$ cat src/rtl/seq_divider.sv
// Sequential restoring divider: one quotient bit per clock, WIDTH cycles per division.
// Optional signed division is enabled by defining SEQ_DIVIDER_SIGNED_EN (adds port signed_op).
module seq_divider #(
  parameter int WIDTH = 32
) (
  input  logic             clk,
  input  logic             rst_n,
  input  logic             start,
  input  logic [WIDTH-1:0] dividend,
  input  logic [WIDTH-1:0] divisor,
`ifdef SEQ_DIVIDER_SIGNED_EN
  input  logic             signed_op,
`endif
  output logic             busy,
  output logic             done,
  output logic [WIDTH-1:0] quotient,
  output logic [WIDTH-1:0] remainder,
  output logic             div_by_zero
);

  localparam int CW = $clog2(WIDTH + 1);

  localparam logic [1:0] ST_IDLE = 2'd0;
  localparam logic [1:0] ST_RUN  = 2'd1;
  localparam logic [1:0] ST_DONE = 2'd2;

  localparam logic [CW-1:0]    CNT_LOAD = CW'(WIDTH);
  localparam logic [CW-1:0]    CNT_ONE  = CW'(1);
  localparam logic [WIDTH-1:0] ONE_W    = {{(WIDTH-1){1'b0}}, 1'b1};
  localparam logic [WIDTH-1:0] ZERO_W   = {WIDTH{1'b0}};
  localparam logic [WIDTH-1:0] ONES_W   = {WIDTH{1'b1}};

  logic [1:0]       state_r;
  logic [1:0]       next_state_s;
  logic [CW-1:0]    cnt_r;
  logic [WIDTH-1:0] rem_r;
  logic [WIDTH-1:0] quo_r;
  logic [WIDTH-1:0] dsr_r;
  logic             neg_quo_r;
  logic             neg_rem_r;
  logic             busy_r;
  logic             done_r;
  logic [WIDTH-1:0] quotient_r;
  logic [WIDTH-1:0] remainder_r;
  logic             dbz_r;

  logic             accept_s;
  logic             dsr_zero_s;
  logic             sop_s;
  logic             dvd_neg_s;
  logic             dsr_neg_s;
  logic [WIDTH-1:0] dvd_mag_s;
  logic [WIDTH-1:0] dsr_mag_s;
  logic [WIDTH:0]   rem_sh_s;
  logic [WIDTH:0]   trial_s;
  logic             no_borrow_s;
  logic [WIDTH-1:0] rem_next_s;
  logic [WIDTH-1:0] quo_next_s;
  logic [WIDTH-1:0] quo_fin_s;
  logic [WIDTH-1:0] rem_fin_s;
  logic             last_step_s;

`ifdef SEQ_DIVIDER_SIGNED_EN
  assign sop_s = signed_op;
`else
  assign sop_s = 1'b0;
`endif

  assign accept_s    = start && (state_r != ST_RUN);
  assign dsr_zero_s  = (divisor == ZERO_W);
  assign last_step_s = (cnt_r == CNT_ONE);

  // Operand sign extraction and magnitude conversion at acceptance time
  always_comb begin
    dvd_neg_s = sop_s & dividend[WIDTH-1];
    dsr_neg_s = sop_s & divisor[WIDTH-1];
    dvd_mag_s = dividend;
    dsr_mag_s = divisor;
    if (dvd_neg_s) begin
      dvd_mag_s = ~dividend + ONE_W;
    end else begin
      dvd_mag_s = dividend;
    end
    if (dsr_neg_s) begin
      dsr_mag_s = ~divisor + ONE_W;
    end else begin
      dsr_mag_s = divisor;
    end
  end

  // One restoring step; the WIDTH+1-bit trial's MSB is the inverted carry-out
  always_comb begin
    rem_sh_s    = {rem_r, quo_r[WIDTH-1]};
    trial_s     = rem_sh_s + ~{1'b0, dsr_r} + {{WIDTH{1'b0}}, 1'b1};
    no_borrow_s = ~trial_s[WIDTH];
    quo_next_s  = {quo_r[WIDTH-2:0], no_borrow_s};
    rem_next_s  = rem_sh_s[WIDTH-1:0];
    if (no_borrow_s) begin
      rem_next_s = trial_s[WIDTH-1:0];
    end else begin
      rem_next_s = rem_sh_s[WIDTH-1:0];
    end
  end

  // Sign fix-up applied to the final step's result
  always_comb begin
    quo_fin_s = quo_next_s;
    rem_fin_s = rem_next_s;
    if (neg_quo_r) begin
      quo_fin_s = ~quo_next_s + ONE_W;
    end else begin
      quo_fin_s = quo_next_s;
    end
    if (neg_rem_r) begin
      rem_fin_s = ~rem_next_s + ONE_W;
    end else begin
      rem_fin_s = rem_next_s;
    end
  end

  // Next-state decode
  always_comb begin
    next_state_s = state_r;
    case (state_r)
      ST_IDLE, ST_DONE: begin
        if (start) begin
          next_state_s = dsr_zero_s ? ST_DONE : ST_RUN;
        end else begin
          next_state_s = ST_IDLE;
        end
      end
      ST_RUN: begin
        if (last_step_s) begin
          next_state_s = ST_DONE;
        end else begin
          next_state_s = ST_RUN;
        end
      end
      default: next_state_s = ST_IDLE;
    endcase
  end

  // State, datapath and result registers
  always_ff @(posedge clk or negedge rst_n) begin
    if (!rst_n) begin
      state_r     <= ST_IDLE;
      cnt_r       <= {CW{1'b0}};
      rem_r       <= ZERO_W;
      quo_r       <= ZERO_W;
      dsr_r       <= ZERO_W;
      neg_quo_r   <= 1'b0;
      neg_rem_r   <= 1'b0;
      busy_r      <= 1'b0;
      done_r      <= 1'b0;
      quotient_r  <= ZERO_W;
      remainder_r <= ZERO_W;
      dbz_r       <= 1'b0;
    end else begin
      state_r <= next_state_s;
      busy_r  <= (next_state_s == ST_RUN);
      done_r  <= (next_state_s == ST_DONE);
      if (accept_s) begin
        if (dsr_zero_s) begin
          quotient_r  <= ONES_W;
          remainder_r <= dividend;
          dbz_r       <= 1'b1;
          cnt_r       <= {CW{1'b0}};
        end else begin
          rem_r     <= ZERO_W;
          quo_r     <= dvd_mag_s;
          dsr_r     <= dsr_mag_s;
          neg_quo_r <= dvd_neg_s ^ dsr_neg_s;
          neg_rem_r <= dvd_neg_s;
          cnt_r     <= CNT_LOAD;
          dbz_r     <= 1'b0;
        end
      end else if (state_r == ST_RUN) begin
        rem_r <= rem_next_s;
        quo_r <= quo_next_s;
        cnt_r <= cnt_r - CNT_ONE;
        if (last_step_s) begin
          quotient_r  <= quo_fin_s;
          remainder_r <= rem_fin_s;
        end
      end
    end
  end

  assign busy        = busy_r;
  assign done        = done_r;
  assign quotient    = quotient_r;
  assign remainder   = remainder_r;
  assign div_by_zero = dbz_r;

endmodule

$ cat config.mk
export PLATFORM = ihp-sg13g2
export DESIGN_NAME = seq_divider
export DESIGN_NICKNAME = d
export VERILOG_FILES = /design/src/rtl/seq_divider.sv
export SDC_FILE = /design/constraint.sdc
export NUM_CORES = 1
export LEC_CHECK = 0
export BUFFER_PORTS_ARGS = -buffer_cell sg13g2_buf_2
export CORE_MARGIN = 18
export CORE_UTILIZATION = 55
export CTS_CLUSTER_DIAMETER = 80
export CTS_CLUSTER_SIZE = 5
export DETAILED_ROUTE_END_ITERATION = 7
export PLACE_DENSITY = 0.83
export SLEW_MARGIN = 40
export SYNTH_ARGS = -nofsm -noshare
export SYNTH_HDL_FRONTEND = slang
export SYNTH_SLANG_ARGS = --single-unit
$ cat constraint.sdc
create_clock -name clk -period 3.1 [get_ports clk]
set_input_delay 0.31 -clock clk [delete_from_list [all_inputs] [get_ports clk]]
set_output_delay 0.31 -clock clk [all_outputs]
set_load 0.02 [all_outputs]
==> impl_metrics.env, run 1 <==
export IMPL_outcome="complete, but fails checks"
export IMPL_violations="fanout limit"
export IMPL_die_h_um=214
export IMPL_hold_buffers=0
export IMPL_worst_ep_required_time_ns=3.34
export IMPL_grt_pass1_wl_um=59500
export IMPL_diodes=0
export IMPL_whs_ns=0.133
export IMPL_hold_viol=0
export IMPL_drv_fanout=1
export IMPL_gp_congestion=0.528
export IMPL_leakage_nw=808
export IMPL_cts_root_buf="buf_8"
export IMPL_vdd_ir_drop_max_mv=9.49
export IMPL_rows=46
export IMPL_viasPerCell=6.81
export IMPL_sequentialPowerShare_pct=42.6
export IMPL_drc=0
export IMPL_cts_resized=0
export IMPL_yosysSeqAreaShare_pct=47.7
export IMPL_nets=1368
export IMPL_synth_fp_nets=1161
export IMPL_worstSetupPathType="reg2reg"
export IMPL_placedCellCount=1250
export IMPL_power_frac_comb_pct=38.1
export IMPL_area_growth_pct=16.0
export IMPL_hpwl_um=29800
export IMPL_relSlewSlack_pct=83.8
export IMPL_fin_skew_ns=0.0165
export IMPL_io_pins=134
export IMPL_clock_sinks=169
export IMPL_clk_pin_slew_ns=0.03
export IMPL_maxSlewViolCount=0
export IMPL_worstMarginPinSlew_ns=0.405
export IMPL_initial_core_util_pct=56.3
export IMPL_cts_made_buffers=49
export IMPL_clockPowerShare_pct=19.3
export IMPL_switching_share_pct=33.7
export IMPL_yosysWarnings=1
export IMPL_maxCapViolations=0
export IMPL_wl_per_cell_um=29.6
export IMPL_fin_setup_tns_ns=0
export IMPL_internal_power_mw=7.81
export IMPL_fin_cells=1308
export IMPL_port_buffers=133
export IMPL_layout_common_cells="dfrbpq_1, o21ai_1, buf_2"
export IMPL_core_um2=30800
export IMPL_rsz0062_at_grt="false"
export IMPL_synth_cells=1094
export IMPL_path_max_fanout=8
export IMPL_netlist_area_um2=17300
export IMPL_synth_area_per_cell_um2=15.9
export IMPL_setup_viol=0
export IMPL_final_common_cell="dfrbpq_1"
export IMPL_fillers=1481
export IMPL_hold_class="in2reg"
export IMPL_cts_setup_buffers=0
export IMPL_synth_seq_cells=169
export IMPL_grt_remaining_overflow=0
export IMPL_max_freq_ghz=0.352
export IMPL_antenna_found_initial=0
export IMPL_dr_pass1_iters=5
export IMPL_clk_latency_ns=0.38
export IMPL_tapCellCount=0
export IMPL_startpoint_type="flop"
export IMPL_initialDrtViolationCount=611
export IMPL_critPathArrivalTime_ns=3.07
export IMPL_die_w_um=214
export IMPL_clock_path_buffers=3
export IMPL_fin_crit_sh_pct=91.5
export IMPL_synth_ff_type="dfrbpq_1"
export IMPL_vias=8912
export IMPL_drive_above_1_share_pct=15.5
export IMPL_die_area_um2=45600
export IMPL_p_switching_mw=3.98
export IMPL_power_density_nw_per_um2=586
export IMPL_ant_nets=0
export IMPL_ys_types=34
export IMPL_grt_pass1_vias=8741
export IMPL_fin_util_pct=65.3
export IMPL_crit_path_end_kind="flop"
export IMPL_cts_tree="built"
export IMPL_routed_wl_um=38700
export IMPL_period_minus_slack_ns=2.84
export IMPL_htreeDepth=5
export IMPL_grt_usage_pct=11.2
export IMPL_grt_max_degree=17
## final timing paths
check / startpoint / cells after the start / endpoint / slack [ns]
min: divisor[17] / 2 / dsr_r[17]$_DFFE_PN0P_ / 0.13
min in group asynchronous: rst_n / 1 / quo_r[27]$_DFFE_PN0P_ / 0.17
max: dsr_r[2]$_DFFE_PN0P_ / 14 / remainder[31]$_DFFE_PN0P_ / 0.26
min reg2reg: rem_r[28]$_DFFE_PN0P_ / 2 / rem_r[28]$_DFFE_PN0P_ / 0.29
max in group asynchronous: rst_n / 5 / rem_r[18]$_DFFE_PN0P_ / 1.97
max reg2reg: dsr_r[2]$_DFFE_PN0P_ / 14 / remainder[31]$_DFFE_PN0P_ / 0.26
## power by group through the flow
stage                     combinational [mW]  clock, mW  sequential (mW)
after floorplan                         3.28          0             4.97
after global placement                  4.27          0             5.01
after detailed placement                4.39          0             5.03
after CTS                               4.46       2.27             5.01
after global routing                    4.93       2.37             5.11
final                                   4.50       2.27             5.02
## cell type report
type	count	area, um^2	area share, %
Timing Repair Buffer	257	2120	10.5
Clock inverter	9	49.0	0.243
Inverter	85	463	2.30
Multi-Input combinational cell	739	7710	38.3
Clock buffer	49	1500	7.47
Sequential cell	169	8280	41.1
## through the flow
stage | total power [mW] | area [um^2] | setup slack (ns)
after floorplan | 8.25 | 17300 | 0.930
after global placement | 9.27 | 18600 | 0.486
after detailed placement | 9.42 | 18600 | 0.369
after CTS | 11.8 | 20100 | 0.342
after global routing | 12.4 | 20100 | 0.00999
final | 11.8 | 20100 | 0.263
## synth_stat cells, types with 7 or more instances
| cell type | number | share of area [%] |
|---|---|---|
| nand3_1 | 46 | 2.4 |
| nand2_1 | 55 | 2.3 |
| xor2_1 | 17 | 1.4 |
| nor4_1 | 16 | 1.0 |
| nor2_1 | 75 | 3.1 |
| nand4_1 | 16 | 1.0 |
| buf_1 | 81 | 3.4 |
| o21ai_1 | 145 | 7.6 |
| a21o_1 | 7 | 0.51 |
| buf_8 | 7 | 0.95 |
| a21oi_1 | 61 | 3.2 |
| nor3_1 | 44 | 2.3 |
| dfrbpq_1 | 169 | 48 |
| or4_1 | 7 | 0.59 |
| nand2b_1 | 42 | 2.2 |
| and2_1 | 11 | 0.58 |
| buf_2 | 10 | 0.52 |
| mux2_1 | 34 | 3.6 |
| nor2b_1 | 20 | 1.0 |
| xnor2_1 | 43 | 3.6 |
| inv_1 | 85 | 2.7 |
| nor2_2 | 8 | 0.50 |
| a221oi_1 | 63 | 5.3 |
## sequential cells by signal (all words and copies together) (netlist names)
| signal | flops |
|---|---|
| busy | 1 |
| cnt_r | 6 |
| div_by_zero | 1 |
| done | 1 |
| dsr_r | 32 |
| quo_r | 32 |
| quotient | 32 |
| rem_r | 32 |
| remainder | 32 |
## logic make-up (layout without fill, tap and decap cells)
kind of cell / Yosys count / count (layout) / synth area share [%]
compound gates: 280 / 280 / 16.8
xor+xnor: 60 / 60 / 5.02
buf+inv: 186 / 400 / 7.78
flops: 169 / 169 / 47.7
mux: 34 / 34 / 3.56
simple gates: 365 / 365 / 19.1
## routing by layer
metal   wire length, um  track usage (%)  vias up
Metal5               34                0        -
Metal4             2410            0.282        4
Metal3            16300             16.8      380
Metal2            19900             28.9     4158
Metal1                -                -     4370
## critical path, stage by stage, from the launching register on
cell and delay, ns:
dfrbpq_1 0.22, inv_1 0.09, a221oi_1 0.19, a22oi_1 0.19, nand2_2 0.06, nand4_1 0.26
a221oi_1 0.31, nor4_2 0.15, nor4_1 0.20, nor3_2 0.10, xnor2_1 0.30, buf_1 0.24
or3_1 0.14, nand4_1 0.14, nor3_2 0.10
Power figures use the tool's default switching activity.
==> inputs of run 2 (changes only) <==
ABC_AREA = 1   (was unset)
PLACE_DENSITY = 0.84   (was 0.83)
==> impl_metrics.env, run 2 <==
export IMPL_fin_skew_ns=0.00570
export IMPL_cts_made_buffers=49
export IMPL_fin_cells=1537
export IMPL_place_area_um2=18300
export IMPL_synth_area_leaders="dfrbpq_1, nand2_1, o21ai_1"
export IMPL_grt_usage_pct=11.2
export IMPL_critPathArrivalTime_ns=3.76
export IMPL_antenna_found_initial=0
export IMPL_area_growth_pct=27.8
export IMPL_core_um2=29400
export IMPL_grt_max_degree=17
export IMPL_fin_util_pct=71.8
export IMPL_postLayoutCellArea_um2=21100
export IMPL_gp_congestion=0.594
export IMPL_grt_remaining_overflow=0
export IMPL_netlist_area_um2=16500
export IMPL_path_common_cell="nand2_2"
export IMPL_synth_most_common_cell="nand2_1"
export IMPL_hold_buffers=0
export IMPL_wl_per_cell_um=25.3
export IMPL_vdd_ir_drop_max_mv=14.9
export IMPL_synth_top_area_cell="dfrbpq_1"
export IMPL_fin_crit_sh_pct=113
export IMPL_setup_viol=66
export IMPL_drc=0
export IMPL_yosysWarnings=1
export IMPL_violations="fanout limit, setup timing"
export IMPL_worstSetupPathType="reg2reg"
export IMPL_cts_root_buf="buf_8"
export IMPL_cp_startpoint="rem_r[0]$_DFFE_PN0P_"
export IMPL_grt_pass1_wl_um=58100
export IMPL_multi_input_area_um2=7100
export IMPL_outcome="complete, but fails checks"
export IMPL_synth_ff_type="dfrbpq_1"
export IMPL_sequentialPowerShare_pct=38.0
export IMPL_worst_ep_required_time_ns=3.35
export IMPL_clock_path_buffers=3
export IMPL_startpoint_type="flop"
export IMPL_maxSlewViolCount=0
export IMPL_fillers=1263
export IMPL_rr_startpoint="rem_r[0]$_DFFE_PN0P_"
export IMPL_die_h_um=209
export IMPL_crit_path_end_kind="flop"
export IMPL_grt_pass1_vias=8669
export IMPL_rsz0062_at_grt="true"
export IMPL_cts_tree="built"
export IMPL_initialDrtViolationCount=635
export IMPL_hold_viol=0
export IMPL_synth_cells=1137
export IMPL_power_mw=12.9
export IMPL_ys_top_cells_by_count="nand2_1, dfrbpq_1, inv_1"
export IMPL_layout_common_cells="buf_1, nand2_1, dfrbpq_1"
export IMPL_hpwl_um=27300
export IMPL_ys_types=26
export IMPL_tapCellCount=0
export IMPL_port_buffers=133
export IMPL_clockPowerShare_pct=17.6
export IMPL_diodes=0
export IMPL_drive_above_1_share_pct=21.1
export IMPL_die_area_um2=43800
export IMPL_viasPerCell=5.93
export IMPL_p_switching_mw=4.41
export IMPL_internal_power_mw=8.48
export IMPL_rows=45
export IMPL_critical_path_slowest_cell="dfrbpq_2"
export IMPL_relSlewSlack_pct=80.4
export IMPL_fin_ws_ns=-0.413
export IMPL_netlist_area_leader_share_pct=50.1
export IMPL_routed_wl_um=38900
export IMPL_hp_start="divisor[29]"
export IMPL_dr_pass1_iters=5
export IMPL_regArea_um2=8280
export IMPL_synth_seq_cells=169
export IMPL_die_w_um=209
export IMPL_yosysSeqAreaShare_pct=50.1
export IMPL_fin_setup_tns_ns=-22.48
export IMPL_ant_nets=0
export IMPL_nets=1597
export IMPL_final_common_cell="buf_1"
export IMPL_clk_pin_slew_ns=0.03
export IMPL_path_max_fanout=5
export IMPL_worstMarginPinSlew_ns=0.491
export IMPL_htreeDepth=5
export IMPL_power_density_nw_per_um2=611
export IMPL_clock_sinks=169
export IMPL_clk_latency_ns=0.37
export IMPL_io_pins=134
export IMPL_initial_core_util_pct=56.2
export IMPL_synth_fp_nets=1204
export IMPL_maxCapViolations=0
export IMPL_placedCellCount=1344
export IMPL_drv_fanout=1
export IMPL_period_minus_slack_ns=3.51
export IMPL_leakage_nw=694
export IMPL_max_stage_delay_ns=0.20
export IMPL_vias=9113
export IMPL_synth_area_per_cell_um2=14.5
export IMPL_switching_share_pct=34.2
export IMPL_hold_class="in2reg"
export IMPL_power_frac_comb_pct=44.4
export IMPL_max_freq_ghz=0.285
[run 2: changes by cell type in the layout (fill, tap and decap cells not counted), moves of 48 or more]
cell	previous run	this run
a221oi_1	63	0
nand2_2	2	70
nor2b_1	20	77
buf_1	121	230
o21ai_1	145	90
inv_1	94	147
a22oi_1	4	52
nand2_1	55	199
[run 2: per-stage QoR]
step	setup slack (ns)	hold slack (ns)
after floorplan	0.222	0.268
after global placement	-0.0207	0.276
after detailed placement	-0.189	0.282
after CTS	-0.188	0.0807
after global routing	-0.647	0.0791
final	-0.413	0.112
[run 2: cell families (layout without fill, tap and decap cells)]
| family | after synthesis | count (layout) | synth area share, % |
|---|---|---|---|
| XOR/XNOR | 30 | 30 | 2.64 |
| buffers and inverters | 190 | 590 | 7.47 |
| AO/OA/AOI/OAI | 207 | 207 | 12.0 |
| multiplexers | 8 | 8 | 0.879 |
| AND/OR/NAND/NOR | 533 | 533 | 26.9 |
| flip-flops | 169 | 169 | 50.1 |
[run 2: per-layer routing]
metal | wire length [um] | track usage, % | vias to the layer above
Metal2 | 19900 | 29.0 | 4134
Metal3 | 15900 | 16.5 | 419
Metal1 | - | - | 4552
Metal5 | 48 | 0 | -
Metal4 | 3030 | 0.873 | 8
[run 2: power groups by stage]
stage                     Combinational, mW  Sequential (mW)  Clock [mW]
final                                  5.72             4.90        2.27
after floorplan                        2.94             4.98           0
after detailed placement               4.44             4.89           0
after global placement                 4.30             4.87           0
after CTS                              4.90             4.88        2.27
after global routing                   6.23             4.98        2.38
[run 2: critical path, delay by kind of cell (launching register included)]
family                 cells  cell delay (ns)
AO/OA/AOI/OAI              2             0.19
buffers and inverters      5             0.40
flip-flops                 1             0.20
AND/OR/NAND/NOR           35             2.57
[run 2: repair_timing]
action,4_1_cts,5_1_grt
gates resized for setup,9,34
hold endpoints to repair,0,0
setup endpoints to repair,66,66
pin swaps,2,13
setup buffers,91,50
[run 2: layout make-up]
type	instances	area share, %
Timing Repair Buffer	390	16.1
Clock inverter	9	0.232
Multi-Input combinational cell	778	33.6
Clock buffer	49	7.13
Inverter	142	3.71
Sequential cell	169	39.2
[run 2: worst paths after layout]
path | to | slack (ns) | cells past startpoint
setup / recovery | remainder[21]$_DFFE_PN0P_ | -0.41 | 42
hold / removal | dsr_r[29]$_DFFE_PN0P_ | 0.11 | 3
setup reg to reg | remainder[21]$_DFFE_PN0P_ | -0.41 | 42
hold reg to reg | quotient[7]$_DFFE_PN0P_ | 0.29 | 2
max in group asynchronous | dsr_r[8]$_DFFE_PN0P_ | 1.88 | 5
min in group asynchronous | quotient[29]$_DFFE_PN0P_ | 0.19 | 1
==> inputs of run 3 (changes only) <==
CORE_UTILIZATION = 58   (was 55)
CTS_BUF_LIST = sg13g2_buf_16   (was unset)
PLACE_DENSITY = 0.87   (was 0.84)
==> impl_metrics.env, run 3 (synthesis gave the netlist of run 2 again) <==
export IMPL_grt_pass1_wl_um=62900
export IMPL_dp_slack_ns=-0.205
export IMPL_initial_core_util_pct=59.0
export IMPL_worstSetupPathType="reg2reg"
export IMPL_clock_sinks=169
export IMPL_path_common_cell="nand2_2"
export IMPL_drc=0
export IMPL_area_growth_pct=32.0
export IMPL_clockPowerShare_pct=22.7
export IMPL_tapCellCount=0
export IMPL_vdd_ir_drop_max_mv=23.7
export IMPL_max_freq_ghz=0.268
export IMPL_fillers=1095
export IMPL_internal_power_mw=9.24
export IMPL_worst_ep_required_time_ns=3.26
export IMPL_crit_path_end_kind="flop"
export IMPL_io_pins=134
export IMPL_switching_share_pct=33.9
export IMPL_worstMarginPinSlew_ns=0.541
export IMPL_fin_skew_ns=0.00696
export IMPL_dr_pass1_iters=5
export IMPL_leakage_nw=585
export IMPL_routed_wl_um=42200
export IMPL_p_switching_mw=4.73
export IMPL_vias=9491
export IMPL_final_common_cell="buf_1"
export IMPL_critPathArrivalTime_ns=3.89
export IMPL_clk_latency_ns=0.29
export IMPL_maxSlewViolCount=0
export IMPL_grt_max_degree=17
export IMPL_cts_made_buffers=49
export IMPL_critical_path_slowest_cell="dfrbpq_2"
export IMPL_violations="fanout limit, setup timing"
export IMPL_diodes=0
export IMPL_antenna_found_initial=0
export IMPL_core_um2=28000
export IMPL_multi_input_area_um2=7110
export IMPL_maxCapViolations=0
export IMPL_port_buffers=133
export IMPL_nets=1597
export IMPL_gp_congestion=0.584
export IMPL_layout_common_cells="buf_1, nand2_1, dfrbpq_1"
export IMPL_die_area_um2=41900
export IMPL_sequentialPowerShare_pct=35.1
export IMPL_fin_setup_tns_ns=-34.20
export IMPL_outcome="complete, but fails checks"
export IMPL_die_h_um=205
export IMPL_relSlewSlack_pct=78.4
export IMPL_startpoint_type="flop"
export IMPL_path_max_fanout=7
export IMPL_drv_fanout=1
export IMPL_clk_pin_slew_ns=0.02
export IMPL_htreeDepth=5
export IMPL_max_stage_delay_ns=0.20
export IMPL_rows=44
export IMPL_rsz0062_at_grt="true"
export IMPL_power_frac_comb_pct=42.1
export IMPL_wl_per_cell_um=27.4
export IMPL_die_w_um=205
export IMPL_fin_ws_ns=-0.629
export IMPL_grt_usage_pct=13.0
export IMPL_period_minus_slack_ns=3.73
export IMPL_regArea_um2=8290
export IMPL_power_density_nw_per_um2=641
export IMPL_postLayoutCellArea_um2=21800
export IMPL_hold_buffers=0
export IMPL_grt_pass1_vias=9135
export IMPL_cts_root_buf="buf_16"
export IMPL_grt_remaining_overflow=0
export IMPL_hold_class="in2reg"
export IMPL_hpwl_um=28000
export IMPL_fin_crit_sh_pct=120
export IMPL_place_area_um2=18300
export IMPL_hold_viol=0
export IMPL_setup_viol=66
export IMPL_clock_path_buffers=3
export IMPL_initialDrtViolationCount=999
export IMPL_ant_nets=0
export IMPL_cts_tree="built"
export IMPL_drive_above_1_share_pct=21.1
export IMPL_viasPerCell=6.18
run 3: changes by cell type in the layout (fill, tap and decap cells not counted), moves of 2 or more:
cell and change:
buf_1 +6, buf_16 +32, buf_2 -6, buf_8 -33
dfrbpq_1 -2, dfrbpq_2 +2, nand2_1 -4, nand2_2 +4
run 3: stage by stage:
stage / power [mW] / util, % / hold slack [ns] / instances
global route: 14.6 / 77.8 / 0.186 / 1537
CTS: 13.3 / 76.7 / 0.182 / 1523
global placement: 9.12 / 65.3 / 0.278 / 1347
floorplan: 7.91 / - / 0.268 / 1137
detailed placement: 9.32 / 65.3 / 0.280 / 1347
finish: 14.0 / 77.8 / 0.200 / 1537
run 3: worst paths after layout:
path | start | end | cells past startpoint | slack (ns)
setup reg to reg | rem_r[0]$_DFFE_PN0P_ | remainder[17]$_DFFE_PN0P_ | 42 | -0.63
setup / recovery | rem_r[0]$_DFFE_PN0P_ | remainder[17]$_DFFE_PN0P_ | 42 | -0.63
hold / removal | divisor[21] | dsr_r[21]$_DFFE_PN0P_ | 3 | 0.20
hold reg to reg | quotient[2]$_DFFE_PN0P_ | quotient[2]$_DFFE_PN0P_ | 2 | 0.29
min in group asynchronous | rst_n | quo_r[27]$_DFFE_PN0P_ | 1 | 0.27
max in group asynchronous | rst_n | rem_r[11]$_DFFE_PN0P_ | 4 | 1.98
run 3: worst max-delay path, delay by kind of cell (launching register included):
family | cells | cell delay [ns]
simple gates | 35 | 2.68
buf+inv | 5 | 0.48
compound gates | 2 | 0.26
flops | 1 | 0.20
run 3: layer usage:
layer	vias to the layer above	routed length, um	track usage [%]
Metal1	4549	-	-
Metal4	9	4680	2.30
Metal3	606	16100	17.4
Metal2	4327	21300	34.5
Metal5	-	29	0
run 3: timing repair:
action | in CTS | in global routing
setup endpoints to repair | 66 | 66
pin swaps | 3 | 6
setup buffers | 118 | 24
gates resized for setup | 16 | 36
run 3: layout make-up:
cell class | instances | share of cell area, %
sequential | 169 | 38.0
multi-input combinational | 778 | 32.6
timing repair buffer | 390 | 15.4
clock buffer | 49 | 10.2
inverter | 142 | 3.61
clock inverter | 9 | 0.225
run 3: power groups by stage:
stage	logic, mW	clock network [mW]	registers (mW)
after global placement	4.25	0	4.88
after detailed placement	4.42	0	4.90
after floorplan	2.94	0	4.98
after global routing	6.39	3.27	4.98
after CTS	5.20	3.17	4.89
final	5.89	3.17	4.91
